$ cat src/rtl/uart_rx_param.sv
// Parametrised UART receiver: synchronised input, 3-sample majority per bit,
// start-glitch rejection, parity/framing/overrun flags and break handling.
`timescale 1ns/1ps
module uart_rx_param #(
    parameter int CLKS_PER_BIT = 20,
    parameter int DATA_BITS    = 8,
    parameter int PARITY       = 1,
    parameter int STOP_BITS    = 1
) (
    input  logic                 clk,
    input  logic                 reset,
    input  logic                 rx_i,
    output logic [DATA_BITS-1:0] data,
    output logic                 ready,
    input  logic                 reset_ready,
    output logic                 parity_err,
    output logic                 frame_err,
    output logic                 overrun,
    output logic                 busy
);

    localparam int CW = $clog2(CLKS_PER_BIT);
    localparam int BW = $clog2(DATA_BITS);
    localparam int H  = CLKS_PER_BIT / 2;

    localparam logic [CW-1:0] CNT_S0   = CW'(H - 1);
    localparam logic [CW-1:0] CNT_S1   = CW'(H);
    localparam logic [CW-1:0] CNT_EVAL = CW'(H + 1);
    localparam logic [CW-1:0] CNT_LAST = CW'(CLKS_PER_BIT - 1);
    localparam logic [BW-1:0] BIT_LAST = BW'(DATA_BITS - 1);
    localparam logic          STOP_LAST = (STOP_BITS == 2);
    localparam logic          PAR_ODD   = (PARITY == 2);

    typedef enum logic [2:0] {
        S_IDLE,
        S_START,
        S_DATA,
        S_PARITY,
        S_STOP,
        S_BREAK
    } state_t;

    state_t                 state_reg;
    logic [CW-1:0]          cnt_reg;
    logic [BW-1:0]          bit_idx_reg;
    logic                   stop_idx_reg;
    logic [DATA_BITS-1:0]   shift_reg;
    logic                   s0_reg;
    logic                   s1_reg;
    logic                   par_bad_reg;
    logic                   frame_bad_reg;

    logic                   rx_meta_reg;
    logic                   rxs;
    logic                   rxs_prev_reg;
    logic [1:0]             sync_valid_reg;

    logic                   fall;
    logic                   maj;
    logic                   par_bad_next;
    logic                   frame_bad_next;

    // Edge detection is held off until the synchroniser carries real line
    // samples, so a line already low when reset releases is never a start.
    always_ff @(posedge clk or negedge reset) begin
        if (!reset) begin
            rx_meta_reg    <= 1'b1;
            rxs            <= 1'b1;
            rxs_prev_reg   <= 1'b0;
            sync_valid_reg <= 2'b00;
        end else begin
            rx_meta_reg    <= rx_i;
            rxs            <= rx_meta_reg;
            rxs_prev_reg   <= sync_valid_reg[1] ? rxs : 1'b0;
            sync_valid_reg <= {sync_valid_reg[0], 1'b1};
        end
    end

    assign fall           = sync_valid_reg[1] & rxs_prev_reg & ~rxs;
    assign maj            = (s0_reg & s1_reg) | (s0_reg & rxs) | (s1_reg & rxs);
    assign par_bad_next   = maj ^ (^shift_reg) ^ PAR_ODD;
    assign frame_bad_next = frame_bad_reg | ~maj;

    always_ff @(posedge clk or negedge reset) begin
        if (!reset) begin
            state_reg     <= S_IDLE;
            cnt_reg       <= '0;
            bit_idx_reg   <= '0;
            stop_idx_reg  <= 1'b0;
            shift_reg     <= '0;
            s0_reg        <= 1'b0;
            s1_reg        <= 1'b0;
            par_bad_reg   <= 1'b0;
            frame_bad_reg <= 1'b0;
            data          <= '0;
            ready         <= 1'b0;
            parity_err    <= 1'b0;
            frame_err     <= 1'b0;
            overrun       <= 1'b0;
            busy          <= 1'b0;
        end else begin
            if (reset_ready && ready) begin
                ready      <= 1'b0;
                parity_err <= 1'b0;
                frame_err  <= 1'b0;
                overrun    <= 1'b0;
            end

            if (state_reg != S_IDLE)
                cnt_reg <= (cnt_reg == CNT_LAST) ? '0 : cnt_reg + CW'(1);
            if (cnt_reg == CNT_S0)
                s0_reg <= rxs;
            if (cnt_reg == CNT_S1)
                s1_reg <= rxs;

            case (state_reg)
                S_IDLE: begin
                    cnt_reg       <= '0;
                    bit_idx_reg   <= '0;
                    stop_idx_reg  <= 1'b0;
                    par_bad_reg   <= 1'b0;
                    frame_bad_reg <= 1'b0;
                    if (fall) begin
                        state_reg <= S_START;
                        busy      <= 1'b1;
                    end
                end
                S_START: begin
                    if (cnt_reg == CNT_EVAL && maj) begin
                        state_reg <= S_IDLE;
                        busy      <= 1'b0;
                    end else if (cnt_reg == CNT_LAST) begin
                        state_reg <= S_DATA;
                    end
                end
                S_DATA: begin
                    if (cnt_reg == CNT_EVAL)
                        shift_reg <= {maj, shift_reg[DATA_BITS-1:1]};
                    if (cnt_reg == CNT_LAST) begin
                        if (bit_idx_reg == BIT_LAST)
                            state_reg <= (PARITY == 0) ? S_STOP : S_PARITY;
                        else
                            bit_idx_reg <= bit_idx_reg + BW'(1);
                    end
                end
                S_PARITY: begin
                    if (cnt_reg == CNT_EVAL)
                        par_bad_reg <= par_bad_next;
                    if (cnt_reg == CNT_LAST)
                        state_reg <= S_STOP;
                end
                S_STOP: begin
                    if (cnt_reg == CNT_EVAL) begin
                        if (stop_idx_reg == STOP_LAST) begin
                            // Completion wins over a same-cycle acknowledge.
                            if (!ready || reset_ready) begin
                                data       <= shift_reg;
                                ready      <= 1'b1;
                                parity_err <= par_bad_reg;
                                frame_err  <= frame_bad_next;
                                overrun    <= overrun;
                            end else begin
                                overrun    <= 1'b1;
                            end
                            cnt_reg <= '0;
                            if (frame_bad_next) begin
                                state_reg <= S_BREAK;
                            end else begin
                                state_reg <= S_IDLE;
                                busy      <= 1'b0;
                            end
                        end else begin
                            frame_bad_reg <= frame_bad_next;
                            stop_idx_reg  <= 1'b1;
                        end
                    end
                end
                S_BREAK: begin
                    cnt_reg <= '0;
                    if (rxs) begin
                        state_reg <= S_IDLE;
                        busy      <= 1'b0;
                    end
                end
                default: begin
                    state_reg <= S_IDLE;
                    busy      <= 1'b0;
                end
            endcase
        end
    end

endmodule

$ cat config.mk
export PLATFORM = ihp-sg13g2
export DESIGN_NAME = uart_rx_param
export DESIGN_NICKNAME = d
export VERILOG_FILES = /design/src/rtl/uart_rx_param.sv
export SDC_FILE = /design/constraint.sdc
export NUM_CORES = 1
export LEC_CHECK = 0
export BUFFER_PORTS_ARGS = -buffer_cell sg13g2_buf_2
export CAP_MARGIN = 20
export CORE_AREA = 18 18 129 105
export CTS_CLUSTER_DIAMETER = 60
export DETAILED_ROUTE_END_ITERATION = 16
export DIE_AREA = 0 0 147 123
export GPL_TIMING_DRIVEN = 0
export SETUP_SLACK_MARGIN = 0.02
export SLEW_MARGIN = 30
export SYNTH_ARGS = -nofsm -noshare
export SYNTH_HDL_FRONTEND = slang
export SYNTH_SLANG_ARGS = --single-unit
$ cat constraint.sdc
create_clock -name clk -period 3.2 [get_ports clk]
set_input_delay 0.16 -clock clk [delete_from_list [all_inputs] [get_ports clk]]
set_output_delay 0.16 -clock clk [all_outputs]
set_load 0.01 [all_outputs]
==> results.md, run 1 <==
Setup path:
- The cell type of the slowest stage on the worst timing path is or4_2.
- The critical path contains buffers and inverters numbering 0 combined.
- The category of the most critical setup path is reg -> reg.
- The signal on the critical path passes through nand2_2 -> or4_2 -> nor3_2 -> nand2_2 -> mux2_1.
- The capturing point of the worst reg2reg path is data[7]$_DFFE_PN0P_.
- The highest net fanout along the worst path is 8.
- The source of the worst register-to-register timing path is cnt_reg[1]$_DFF_PN0_.
- The startpoint class of the critical path is a flip-flop.
- For the worst setup path, the data required time is 3.30 ns.
- For flop-to-flop paths, the worst setup slack is 1.76 ns.
- Broken down by cell family, the worst path's largest delay share belongs to simple AND/OR/NAND/NOR gates.
- The cell occurring most often along the worst timing path is nand2_2.
- The worst path arrival time is 1.54 ns.
- The worst setup path is captured at a flip-flop.
- The depth of the most critical reg-to-reg path is 5.
- For this run, the slowest stage of the critical path takes 0.27 ns.

Clock network:
- TritonCTS created 9 clock buffers.
- For this design, the sink count on the clock tree is 42.
- The root buffer cell chosen for the clock tree is buf_4.
- In this run, post-CTS repair resized a total of 0 instances.
- TritonCTS built the clock tree.
- The number of H-tree levels is 3.
- Clock-pin slew was measured on the worst setup and hold paths at 0.04 ns.
- The worst-case clock buffer depth is 2.
- The total of hold buffers inserted after clock tree synthesis is 0.
- The number of setup buffers added after CTS is 0.
- For the worst-skew pair, the clock arrives at the later sink with an insertion delay of 0.22 ns.

Routing:
- The total detailed-routing wirelength is 5337 µm.
- The number of vias per cell after detailed routing is 6.101.
- The detailed-routed wire length on Metal4 is 87 µm.
- The first detailed-routing pass ran for 4 iterations.
- In this run, the number of DRC markers left after iteration 0 of detailed routing was 67.
- The post-detailed-route count of antenna-violating nets is 0.
- After detailed routing, the average wire length per cell comes to 23.51 µm.
- The Metal3 routed wirelength is 2599 µm.
- The DRC violation count after routing is 0.
- The wire length on Metal2 is 2631 µm.
- Summing over every cut layer, the via total after detailed routing is 1385.

STA:
- The count of final hold-check violations is 0.
- Setup violations remaining at the end of the flow were counted as 0.
- The worst pin sits at a relative slew slack of 0.7946.
- Dividing the final minimum period by the clock period gives 0.4499.
- The aggregate negative setup slack is 0 ns.
- Clock skew on the completed layout was measured at 0.004637 ns.
- Setup repair after global routing left no endpoint under its margin.
- In the post-route analysis, the smallest setup slack over all paths is 1.760 ns.
- For the pin with the worst max-slew slack, the measured transition is 0.5150 ns.
- Counting I/O delays and the setup requirement, the final critical path takes 1.440 ns.
- The worst hold margin is 0.04110 ns.
- The max-fanout violation count came to 0.
- The max-slew violation count is 0.
- The highest attainable clock frequency is 0.6946 GHz.

GRT:
- The number of antenna violations at the first check in global routing is 0.
- Summed over all layers, the global routing overflow is 0.
- The first global-routing pass estimated 8704 µm of wire.
- For this run, the total global-route usage over all layers was measured as 0.04219.
- The maximum number of pins on one net before global-route repair is 9.
- The via count of the first global-routing pass came to 1446.

Cells and area:
- The post-route standard cell area excluding fillers is 3968 µm².
- After the last flow step, the layout net total stands at 227.
- In the final layout, the share of cells above drive strength 1 is 0.1454.
- 0 antenna diodes ended up in the layout.
- Once layout is complete, the utilization of the core stands at 0.4322.
- For this run, the number of standard cells in the final layout without fillers is 227.
- The area growth from synthesis to layout is 10.62%.

Status:
- The run finished with clean final reports.

Placed design:
- The worst-case setup slack after placement is 1.778 ns.
- After detailed placement, the total cell area comes to 3805 µm².
- Summed over all nets, the half-perimeter wirelength after detailed placement is 3958 µm.
- At the end of routability-driven placement, the weighted congestion stood at 0.4638.
- The number of port buffers is 16.
- The total placed cells including tap cells is 212.

Synthesis:
- The number of warning messages in the yosys log is 1.
- The synthesized netlist contains 27 unique library cells.
- The most used flip-flop cell after synthesis is dfrbpq_1.
- Counting every instance in the synthesized netlist gives 186.
- The number of nets in the synthesized netlist is 190.
- After synthesis, the mean cell area works out to 19.29 µm².
- The sequential element share of the synthesized area is 0.5736.
- The total standard cell area after synthesis is 3587 µm².
- In this run, synthesis produced a sequential element count of 42.

Die:
- The die covers 18080 µm².
- The count of boundary I/O pins is 17.
- The floorplan has 22 rows.
- Measured along the y axis, the die boundary spans 123 µm.
- The tap cell instance count is 0.
- The floorplan step defined a core boundary enclosing 9181 µm².
- Measured along the x axis, the die boundary spans 147 µm.
- The initial utilization of the core area, before any placement, comes to 0.3907.

Worst hold path:
- The worst min-delay path category is in -> reg.
- The worst hold path was traced through 2 stages.
- The end point of the worst hold path is rx_meta_reg$_DFF_PN1_.
- The startpoint identified for the worst hold timing path is rx_i.

Run:
- The number of max-capacitance violations reported is 0.

Pwr:
- The maximum vdd drop is 1.680 mV.
- The total leakage power is 341.8 nW.
- In this run the power density over the cells is 320.9 nW/µm².
- The power consumption is 1.273 mW.
==> kinds of logic (layout without fill, tap and decap cells) <==
group | count (synthesis) | in the layout | share of synthesized area
compound gates | 30 | 30 | 0.08038
simple gates | 69 | 69 | 0.1755
mux | 20 | 20 | 0.1017
buf+inv | 13 | 54 | 0.02226
xor+xnor | 11 | 11 | 0.04451
other cells | 1 | 1 | 0.002023
flops | 42 | 42 | 0.5736
==> power breakdown <==
group	internal [mW]	switching, mW	total, mW
sequential	0.787	0.0369	0.824
combinational	0.0939	0.130	0.224
clock	0.109	0.116	0.225
total	0.990	0.283	1.27
==> area by class of cell <==
cell class	instances	area [µm²]
fill	553	5213
clock buffer	9	130.6
buffer	4	29.03
clock inverter	6	32.66
timing repair buffer	26	217.7
tie	1	7.258
inverter	9	50.80
sequential	42	2058
multi-input combinational	130	1442
==> layer usage <==
metal / track usage / part of all wire
Metal4: 0 / 0.016
Metal5: 0 / 0.0034
Metal3: 0.07352 / 0.49
Metal2: 0.09771 / 0.49
==> synth_stat cells (3+ instances only) <==
cell type | count | area share
and2_1 | 5 | 0.013
nand3_1 | 6 | 0.015
inv_1 | 8 | 0.012
xnor2_1 | 11 | 0.045
a21oi_1 | 7 | 0.018
nor2_1 | 18 | 0.036
mux2_1 | 19 | 0.096
o21ai_1 | 16 | 0.040
nand2_1 | 5 | 0.010
nand2b_1 | 7 | 0.018
nand2_2 | 3 | 0.0091
dfrbpq_1 | 42 | 0.57
a22oi_1 | 5 | 0.015
buf_1 | 4 | 0.0081
nor2b_1 | 7 | 0.018
nor3_1 | 8 | 0.020
==> worst max-delay path by stage <==
| stage | endpoint | slack (ns) | depth (start not counted) | startpoint |
|---|---|---|---|---|
| after floorplan | data[0]$_DFFE_PN0P_ | 1.99 | 5 | cnt_reg[1]$_DFF_PN0_ |
| after detailed placement | data[6]$_DFFE_PN0P_ | 1.78 | 5 | cnt_reg[1]$_DFF_PN0_ |
| after global placement | data[6]$_DFFE_PN0P_ | 1.79 | 5 | cnt_reg[1]$_DFF_PN0_ |
| final | data[7]$_DFFE_PN0P_ | 1.76 | 5 | cnt_reg[1]$_DFF_PN0_ |
| after CTS | data[7]$_DFFE_PN0P_ | 1.74 | 5 | cnt_reg[1]$_DFF_PN0_ |
| after global routing | cnt_reg[4]$_DFF_PN0_ | 1.61 | 8 | state_reg[0]$_DFFE_PN0P_ |
==> placed cells by master, fill, tap and decap left out, types with 2 or more instances in the layout <==
cell type	count
nand4_1	2
nor3_2	2
nand2_2	3
dfrbpq_1	42
o21ai_1	16
a22oi_1	5
nor3_1	8
nand2_1	5
a21oi_1	7
nand2b_1	7
xnor2_1	11
and2_1	5
buf_2	16
nor2b_1	7
nand3_1	6
nor2_1	18
a21o_1	2
mux2_1	19
inv_1	14
buf_1	14
and3_1	2
buf_4	9
No activity file was read; power rests on OpenSTA's default activity.
==> run 2, diff against run 1 <==
Settings changed: ABC_AREA from default to 1, CORE_AREA 18 18 129 105 to 18 18 130 105, DIE_AREA 0 0 147 123 to 0 0 148 123.
Clock period 3.2 ns to 1.3 ns, I/O delays scaled along.
==> run 2 against run 1 <==
Compared with the run above: synthesized cell count is 27% higher; maximum frequency increased by 23%; wire length up 13%; clock power rose to 2.6 times the previous value; setup slack lost 1.6 ns; register-to-register slack got worse by 1.6 ns; clock skew barely moved; hold slack gained 0.042 ns; critical path depth is 5 higher; synthesized area increased by 2.3%; global-route usage increased by 0.66 points.
==> results.md, run 2 <==
Status:
- The run finished with clean final reports.

STA:
- The tightest slew margin relative to the limit is 0.8941 (+0.09951).
- Setup repair after global routing could not meet its margin everywhere.
- The max-fanout violation count is 0 (unchanged).
- The setup-violating endpoint count in the final report is 0 (unchanged).
- The count of final hold-check violations is 0 (unchanged).
- The aggregate negative setup slack is 0 ns (unchanged).
- The measured slew at the worst slew-check pin is 0.2655 ns (-0.2495 ns).
- The setup clock skew after layout is 0.005005 ns (+0.0003680 ns).
- The final critical delay including setup and external delays is 1.175 ns (-0.2649 ns).
- The share of the clock period used by the worst path after layout is 0.9037 (+0.4538).
- The highest attainable clock frequency came to 0.8512 GHz (+23%).
- The max-slew violation count is 0 (unchanged).

Synthesis:
- The top cell type by total area after synthesis is dfrbpq_1.
- The synthesized net count is 241 (+27%).
- The register bit total from synthesis is 42 (unchanged).
- The post-synthesis cell count came to 237 (+27%).
- The average instance area after synthesis is 15.49 µm² (-20%).
- The fraction of synthesized cell area taken by the top area cell type is 0.5606 (-0.01307).
- The most instantiated library cell after synthesis is nand2_1.
- The total standard cell area after synthesis is 3671 µm² (+2.3%).
- In the synthesized netlist, the cells that appear most often are nand2_1, dfrbpq_1, inv_1, o21ai_1, nor2_1.
- The sequential element share of the synthesized area is 0.5606 (-0.01307).
- The number of distinct library cell variants in the gate-level netlist after synthesis is 26 (-3.7%).
- The number of warning messages in the yosys log was 1 (unchanged).
- After synthesis, the cell types taking the most area are dfrbpq_1, nand2_1, o21ai_1.
- The most used flip-flop cell after synthesis is dfrbpq_1.

Placed design:
- The final weighted congestion of routability-driven global placement is 0.4592 (-0.99%).
- The number of port buffers is 16 (unchanged).
- The estimated wirelength of the detail-placed design is 4460 µm (+13%).

Setup path:
- The critical path's largest stage delay was 0.21 ns (-0.06 ns).
- Traced cell by cell, the critical path runs through inv_2 -> nand3_1 -> nor2_2 -> inv_2 -> nor2_2 -> nand2_2 -> buf_4 -> buf_8 -> buf_4 -> o21ai_1.
- The critical path depth in cells came to 10 (+5).
- The highest net fanout along the worst path is 8 (unchanged).
- The number of buffers and inverters on the critical path was 5 (+5).
- The source of the critical timing path is state_reg[0]$_DFFE_PN0P_.
- The category of the most critical setup path is reg -> reg.
- In this design, the largest share of critical-path delay is due to buffers and inverters.
- The source of the worst register-to-register timing path is state_reg[0]$_DFFE_PN0P_.
- The internal reg-to-reg setup slack is 0.13 ns (-1.64 ns).
- The data required time at the worst endpoint came to 1.40 ns (-1.90 ns).
- In this run the critical register-to-register path is captured at data[5]$_DFFE_PN0P_.
- The kind of end point of the critical path is a flip-flop.
- The worst setup path is launched from a flip-flop.
- The cell type of the slowest stage on the worst timing path is dfrbpq_2.
- The worst path arrival time is 1.28 ns (-0.26 ns).
- The end point of the critical path is data[5]$_DFFE_PN0P_.
- The depth of the most critical reg-to-reg path came to 10 (+5).

Die:
- The floorplan die width is 148 µm (+0.68%).
- The row count is 22 (unchanged).
- The placeable core area came to 9261 µm² (+0.87%).
- The tap cell instance count is 0 (unchanged).
- The vertical die dimension is 123 µm (unchanged).
- The count of boundary I/O pins is 17 (unchanged).
- The initial standard-cell utilization of the core is 0.3964 (+0.005644).
- The overall die area came to 18200 µm² (+0.68%).

GRT:
- The number of antenna violations at the first check in global routing is 0 (unchanged).
- The overall track demand over capacity in global routing is 0.04878 (+0.006587).
- The residual overflow from global routing came to 0 (unchanged).
- The wire length of the first global-routing pass came to 9907 µm (+14%).
- The via count of the first global-routing pass is 1700 (+18%).
- The maximum number of pins on one net before global-route repair is 9 (unchanged).

Routing:
- The post-detailed-route count of antenna-violating nets is 0 (unchanged).
- The total detailed-routing wirelength is 6019 µm (+13%).
- The DRC violation count after routing is 0 (unchanged).
- The post-detailed-route wirelength per cell came to 20.83 µm (-11%).
- The number of iterations in the first detailed-routing pass is 4 (unchanged).
- The number of violations reported at the end of detailed-routing iteration 0 is 144 (+110%).
- The number of vias per cell after detailed routing is 5.602 (-8.2%).
- The count of vias placed by the detailed router is 1619 (+17%).

Cells and area:
- The diode insertion count for antenna repair is 0 (unchanged).
- Leaving out fill and tap cells, the most frequent cells in the layout are nand2_1, dfrbpq_1, inv_1.
- The fraction of final layout cells sized beyond drive strength 1 is 0.1730 (+0.02764).
- The layout filler cell count came to 565 (+2.2%).
- Leaving out fill and tap cells, the most frequent cell in the layout is nand2_1.
- The storage element area is 2065 µm² (+0.35%).
- The area of combinational cells with multiple inputs came to 1403 µm² (-2.8%).
- The count of nets after finishing is 289 (+27%).
- The relative area change from synthesis to final layout is 14.14%.

Clock network:
- The clock tree root driver cell is buf_4.
- The worst-case clock buffer depth was 2 (unchanged).
- The number of buffers created by CTS is 9 (unchanged).
- The TritonCTS clock tree is built.
- The insertion delay to the later sink of the worst-skew pair is 0.23 ns (about the same).
- The clock-pin slew reported for the worst setup and hold paths after clock tree synthesis is 0.04 ns (about the same).
- The number of H-tree levels was 3 (unchanged).
- The number of clock sinks seen by CTS is 42 (unchanged).

Pwr:
- The power density over cell area was 760.2 nW/µm² (+140%).
- The power consumption is 3.185 mW (+150%).
- The maximum vdd drop is 7.421 mV (+340%).
- The total leakage power was 331.8 nW (-2.9%).

Worst hold path:
- The worst min-delay path category is in -> reg.

Run:
- The number of max-capacitance violations reported came to 0 (unchanged).
[run 2: cell types whose count changed in the layout (fill, tap and decap cells not counted), moves of 6 or more]
cell	previous run	this run
nor2b_1	7	1
xnor2_1	11	5
o21ai_1	16	23
nand3_1	6	17
nand2_1	5	56
inv_1	14	35
mux2_1	19	0
[run 2: report_power, final]
group          total (mW)  internal, mW  switching, mW
Combinational       0.599         0.208          0.391
Clock               0.574         0.268          0.305
Sequential           2.01          1.93         0.0795
Total                3.18          2.41          0.776
[run 2: cell families after synthesis]
| logic type | count (synthesis) | synth area share |
|---|---|---|
| compound gates | 35 | 0.08699 |
| xor+xnor | 7 | 0.02768 |
| simple gates | 115 | 0.2556 |
| mux | 1 | 0.005438 |
| buf+inv | 36 | 0.06179 |
| flops | 42 | 0.5606 |
| other cells | 1 | 0.001977 |
[run 2: metal layers]
layer	track usage	part of all wire	routed length [µm]
Metal2	0.1098	0.48	2900
Metal3	0.08729	0.51	3055
Metal4	0	0.010	63
Metal5	0	0	0
[run 2: worst register-to-register path, delay by kind of cell (launching register included)]
family,cells,stage delay [ns]
AO/OA/AOI/OAI,1,0.10
buffers and inverters,5,0.39
flip-flops,1,0.21
AND/OR/NAND/NOR,4,0.33
[run 2: cell type report]
| type | count | share of cell area |
|---|---|---|
| multi-input cells | 158 | 0.3348 |
| repair buffers | 37 | 0.07666 |
| flip-flops and latches | 42 | 0.4929 |
| plain buffers | 2 | 0.007796 |
| inverters | 34 | 0.04721 |
| clock inverters | 6 | 0.007796 |
| tie cells | 1 | 0.001732 |
| clock buffers | 9 | 0.03118 |
[run 2: worst min path at each step]
stage                           start                    end  depth (start not counted)
after floorplan                  rx_i  rx_meta_reg$_DFF_PN1_                          1
after global placement           rx_i  rx_meta_reg$_DFF_PN1_                          2
after detailed placement         rx_i  rx_meta_reg$_DFF_PN1_                          2
after CTS                 reset_ready        ready$_DFF_PN0_                          3
after global routing      reset_ready        ready$_DFF_PN0_                          3
final                     reset_ready        ready$_DFF_PN0_                          3
[run 2: what timing repair did]
| action | in CTS | in global routing |
|---|---|---|
| pin swaps | 1 | 4 |
| hold buffers | 1 | 0 |
| gates resized for setup | 6 | 8 |
| endpoints found under the hold margin | 1 | 0 |
| setup endpoints to repair | 10 | 19 |
| setup buffers | 2 | 7 |
[run 2: per-stage QoR]
stage | hold WS (ns) | instances | worst slack [ns] | utilization | instance area [µm²]
CTS | 0.07444 | 282 | 0.03276 | 0.4434 | 4106
global placement | 0.1748 | 253 | 0.05940 | 0.4120 | 3816
finish | 0.08263 | 289 | 0.1252 | 0.4524 | 4189
global route | 0.08166 | 289 | 0.0006571 | 0.4524 | 4189
floorplan | 0.1158 | 237 | 0.2983 | - | 3671
detailed placement | 0.1745 | 264 | -0.1779 | 0.4207 | 3896
==> run 3, diff against run 2 <==
Settings changed: CORE_AREA 18 18 130 105 to 20 20 132 107, CTS_CLUSTER_DIAMETER 60 to default, DIE_AREA 0 0 148 123 to 0 0 152 127.
==> run 3 against run 2 <==
Compared with the run above: non-clock buffer count is 2 higher; combinational power grew 2%; sequential power about the same; wire length shrank 3.5%; critical path type unchanged; critical endpoint unchanged.
==> results.md, run 3 (synthesis results as in run 2) <==
Setup path:
- STA classifies the critical path startpoint as a flip-flop.
- The depth of the most critical reg-to-reg path was 10 (unchanged).
- The data required time at the worst endpoint came to 1.40 ns (about the same).
- The slowest stage of the critical path belongs to the cell dfrbpq_2.
- Traced cell by cell, the critical path runs through inv_2 -> nand3_1 -> nor2_1 -> inv_2 -> nor2_2 -> nand2_2 -> buf_8 -> buf_8 -> buf_4 -> o21ai_1.
- The category of the most critical setup path is reg -> reg.
- The source of the worst register-to-register timing path is state_reg[0]$_DFFE_PN0P_.
- The kind of end point of the critical path is a flip-flop.
- The number of buffers and inverters on the critical path came to 5 (unchanged).
- The internal reg-to-reg setup slack was 0.08 ns (-0.04 ns).
- The kind of cell with the highest combined delay along the critical path is buffers and inverters.
- The worst path arrival time is 1.31 ns (+0.03 ns).
- The critical path's largest stage delay was 0.20 ns (about the same).
- The highest net fanout along the worst path came to 8 (unchanged).
- The capturing point of the worst reg2reg path is data[5]$_DFFE_PN0P_.

Clock network:
- The number of H-tree levels came to 3 (unchanged).
- TritonCTS built the clock tree.
- The number of clock sinks seen by CTS is 42 (unchanged).
- The number of buffers created by CTS is 9 (unchanged).
- The insertion delay to the later sink of the worst-skew pair is 0.23 ns (about the same).
- The clock tree root driver cell is buf_4.
- The worst-case clock buffer depth is 2 (unchanged).
- The clock-pin slew reported for the worst setup and hold paths after clock tree synthesis is 0.05 ns (about the same).

Placed design:
- The estimated wirelength of the detail-placed design came to 4404 µm (-1.3%).
- The worst-case setup slack after placement was -0.1757 ns (+0.002188 ns).
- The cell area reported after detailed placement is 3888 µm² (-0.19%).
- The total placed cells including tap cells is 263 (-0.38%).
- The number of port buffers is 16 (unchanged).
- The final weighted congestion of routability-driven global placement came to 0.4941 (+7.6%).

Routing:
- The number of violations reported at the end of detailed-routing iteration 0 is 68 (-53%).
- The number of vias per cell after detailed routing is 5.670 (+1.2%).
- The count of vias placed by the detailed router was 1650 (+1.9%).
- The post-detailed-route count of antenna-violating nets is 0 (unchanged).
- The number of iterations in the first detailed-routing pass was 4 (unchanged).
- The post-detailed-route wirelength per cell is 19.96 µm (-4.2%).
- The DRC violation count after routing is 0 (unchanged).
- The total detailed-routing wirelength is 5809 µm (-3.5%).

Die:
- The floorplan die width came to 152 µm (+2.7%).
- The placeable core area is 9301 µm² (+0.43%).
- The tap cell instance count is 0 (unchanged).
- The count of boundary I/O pins is 17 (unchanged).
- The initial standard-cell utilization of the core is 0.3947 (-0.001701).
- The vertical die dimension is 127 µm (+3.3%).
- The row count was 22 (unchanged).
- The overall die area is 19300 µm² (+6.0%).

STA:
- The highest attainable clock frequency is 0.8209 GHz (-3.6%).
- The share of the clock period used by the worst path after layout is 0.9370 (+0.03332).
- The count of final hold-check violations was 0 (unchanged).
- The max-slew violation count came to 0 (unchanged).
- The aggregate negative setup slack is 0 ns (unchanged).
- The slack of the critical path came to 0.08185 ns (-0.04331 ns).
- The final critical delay including setup and external delays is 1.218 ns (+0.04331 ns).
- The setup clock skew after layout is 0.005033 ns (+0.00002827 ns).
- The max-fanout violation count is 0 (unchanged).
- The tightest slew margin relative to the limit is 0.8934 (about the same).
- The setup-violating endpoint count in the final report came to 0 (unchanged).
- The measured slew at the worst slew-check pin is 0.2672 ns (+0.001681 ns).

Pwr:
- The maximum vdd drop is 11.75 mV (+58%).
- The total leakage power is 333.7 nW (+0.56%).
- The power consumption was 3.181 mW (-0.13%).
- The power density over cell area is 756.9 nW/µm² (-0.43%).

Cells and area:
- The non-filler instance count after layout is 291 (+0.69%).
- The count of nets after finishing is 291 (+0.69%).
- In the layout the commonest cells are nand2_1, dfrbpq_1, inv_1.
- The diode insertion count for antenna repair came to 0 (unchanged).
- The relative area change from synthesis to final layout is 14.48%.
- Leaving out fill and tap cells, the most frequent cell in the layout is nand2_1.
- The fraction of final layout cells sized beyond drive strength 1 is 0.1615 (-0.01150).
- The layout filler cell count was 572 (+1.2%).
- The post-route standard cell area excluding fillers is 4202 µm² (+0.30%).

GRT:
- The maximum number of pins on one net before global-route repair is 9 (unchanged).
- The number of antenna violations at the first check in global routing came to 0 (unchanged).
- The overall track demand over capacity in global routing is 0.04229 (-0.006493).
- The wire length of the first global-routing pass is 9244 µm (-6.7%).
- The via count of the first global-routing pass is 1659 (-2.4%).
- The residual overflow from global routing was 0 (unchanged).

Worst hold path:
- The source of the worst hold timing path is reset_ready.
- The instance count along the most critical hold path is 3 (unchanged).
- In this run the worst hold path is classified as in -> reg.
- The path with the worst hold slack has its endpoint at ready$_DFF_PN0_.

Run:
- The number of max-capacitance violations reported is 0 (unchanged).

Status:
- The run finished with clean final reports.
==> run 3: worst register-to-register path, stage by stage (launching register included) <==
cell and delay, ns:
dfrbpq_2 0.20, inv_2 0.06, nand3_1 0.12, nor2_1 0.10, inv_2 0.06, nor2_2 0.08, nand2_2 0.09, buf_8 0.11
buf_8 0.08, buf_4 0.09, o21ai_1 0.10
==> run 3: stage by stage <==
step	utilization	hold slack, ns
3_5_place_dp	0.4181	0.1739
2_1_floorplan	-	0.1158
4_1_cts	0.4407	0.07408
6_report	0.4518	0.08097
3_3_place_gp	0.4103	0.1743
5_1_grt	0.4518	0.06930
==> run 3: power breakdown <==
group          internal [mW]  switching [mW]
registers               1.93          0.0720
logic                  0.212           0.399
clock network          0.268           0.297
total                   2.41           0.767
==> run 3: layout make-up <==
type                       instances  area (µm²)  share of cell area
clock buffer                       9       130.6             0.03109
buffer                             2       32.66            0.007772
timing repair buffer              39       344.7             0.08204
multi-input combinational        158        1393              0.3316
tie                                1       7.258            0.001727
sequential                        42        2065              0.4914
inverter                          34       196.0             0.04663
clock inverter                     6       32.66            0.007772
==> run 3: metal layers <==
metal	vias up	share of wire	GRT usage	wire [µm]
Metal4	0	0.0031	0	18
Metal3	10	0.51	0.07823	2985
Metal5	-	0	0	0
Metal1	891	-	-	-
Metal2	749	0.48	0.09229	2804
==> run 3: timing repair <==
item,in CTS,in global routing
gates resized for setup,6,6
setup endpoints to repair,12,17
setup buffers,2,10
pin swaps,2,3
endpoints found under the hold margin,1,0
hold buffers,1,0
==> run 3: worst max path at each step <==
stage | startpoint | endpoint | depth (start not counted)
final | state_reg[0]$_DFFE_PN0P_ | data[5]$_DFFE_PN0P_ | 10
after global routing | state_reg[0]$_DFFE_PN0P_ | data[5]$_DFFE_PN0P_ | 10
after CTS | state_reg[1]$_DFFE_PN0P_ | data[5]$_DFFE_PN0P_ | 10
after detailed placement | cnt_reg[3]$_DFF_PN0_ | data[5]$_DFFE_PN0P_ | 9
after global placement | cnt_reg[3]$_DFF_PN0_ | data[5]$_DFFE_PN0P_ | 7
after floorplan | cnt_reg[3]$_DFF_PN0_ | frame_err$_DFF_PN0_ | 7
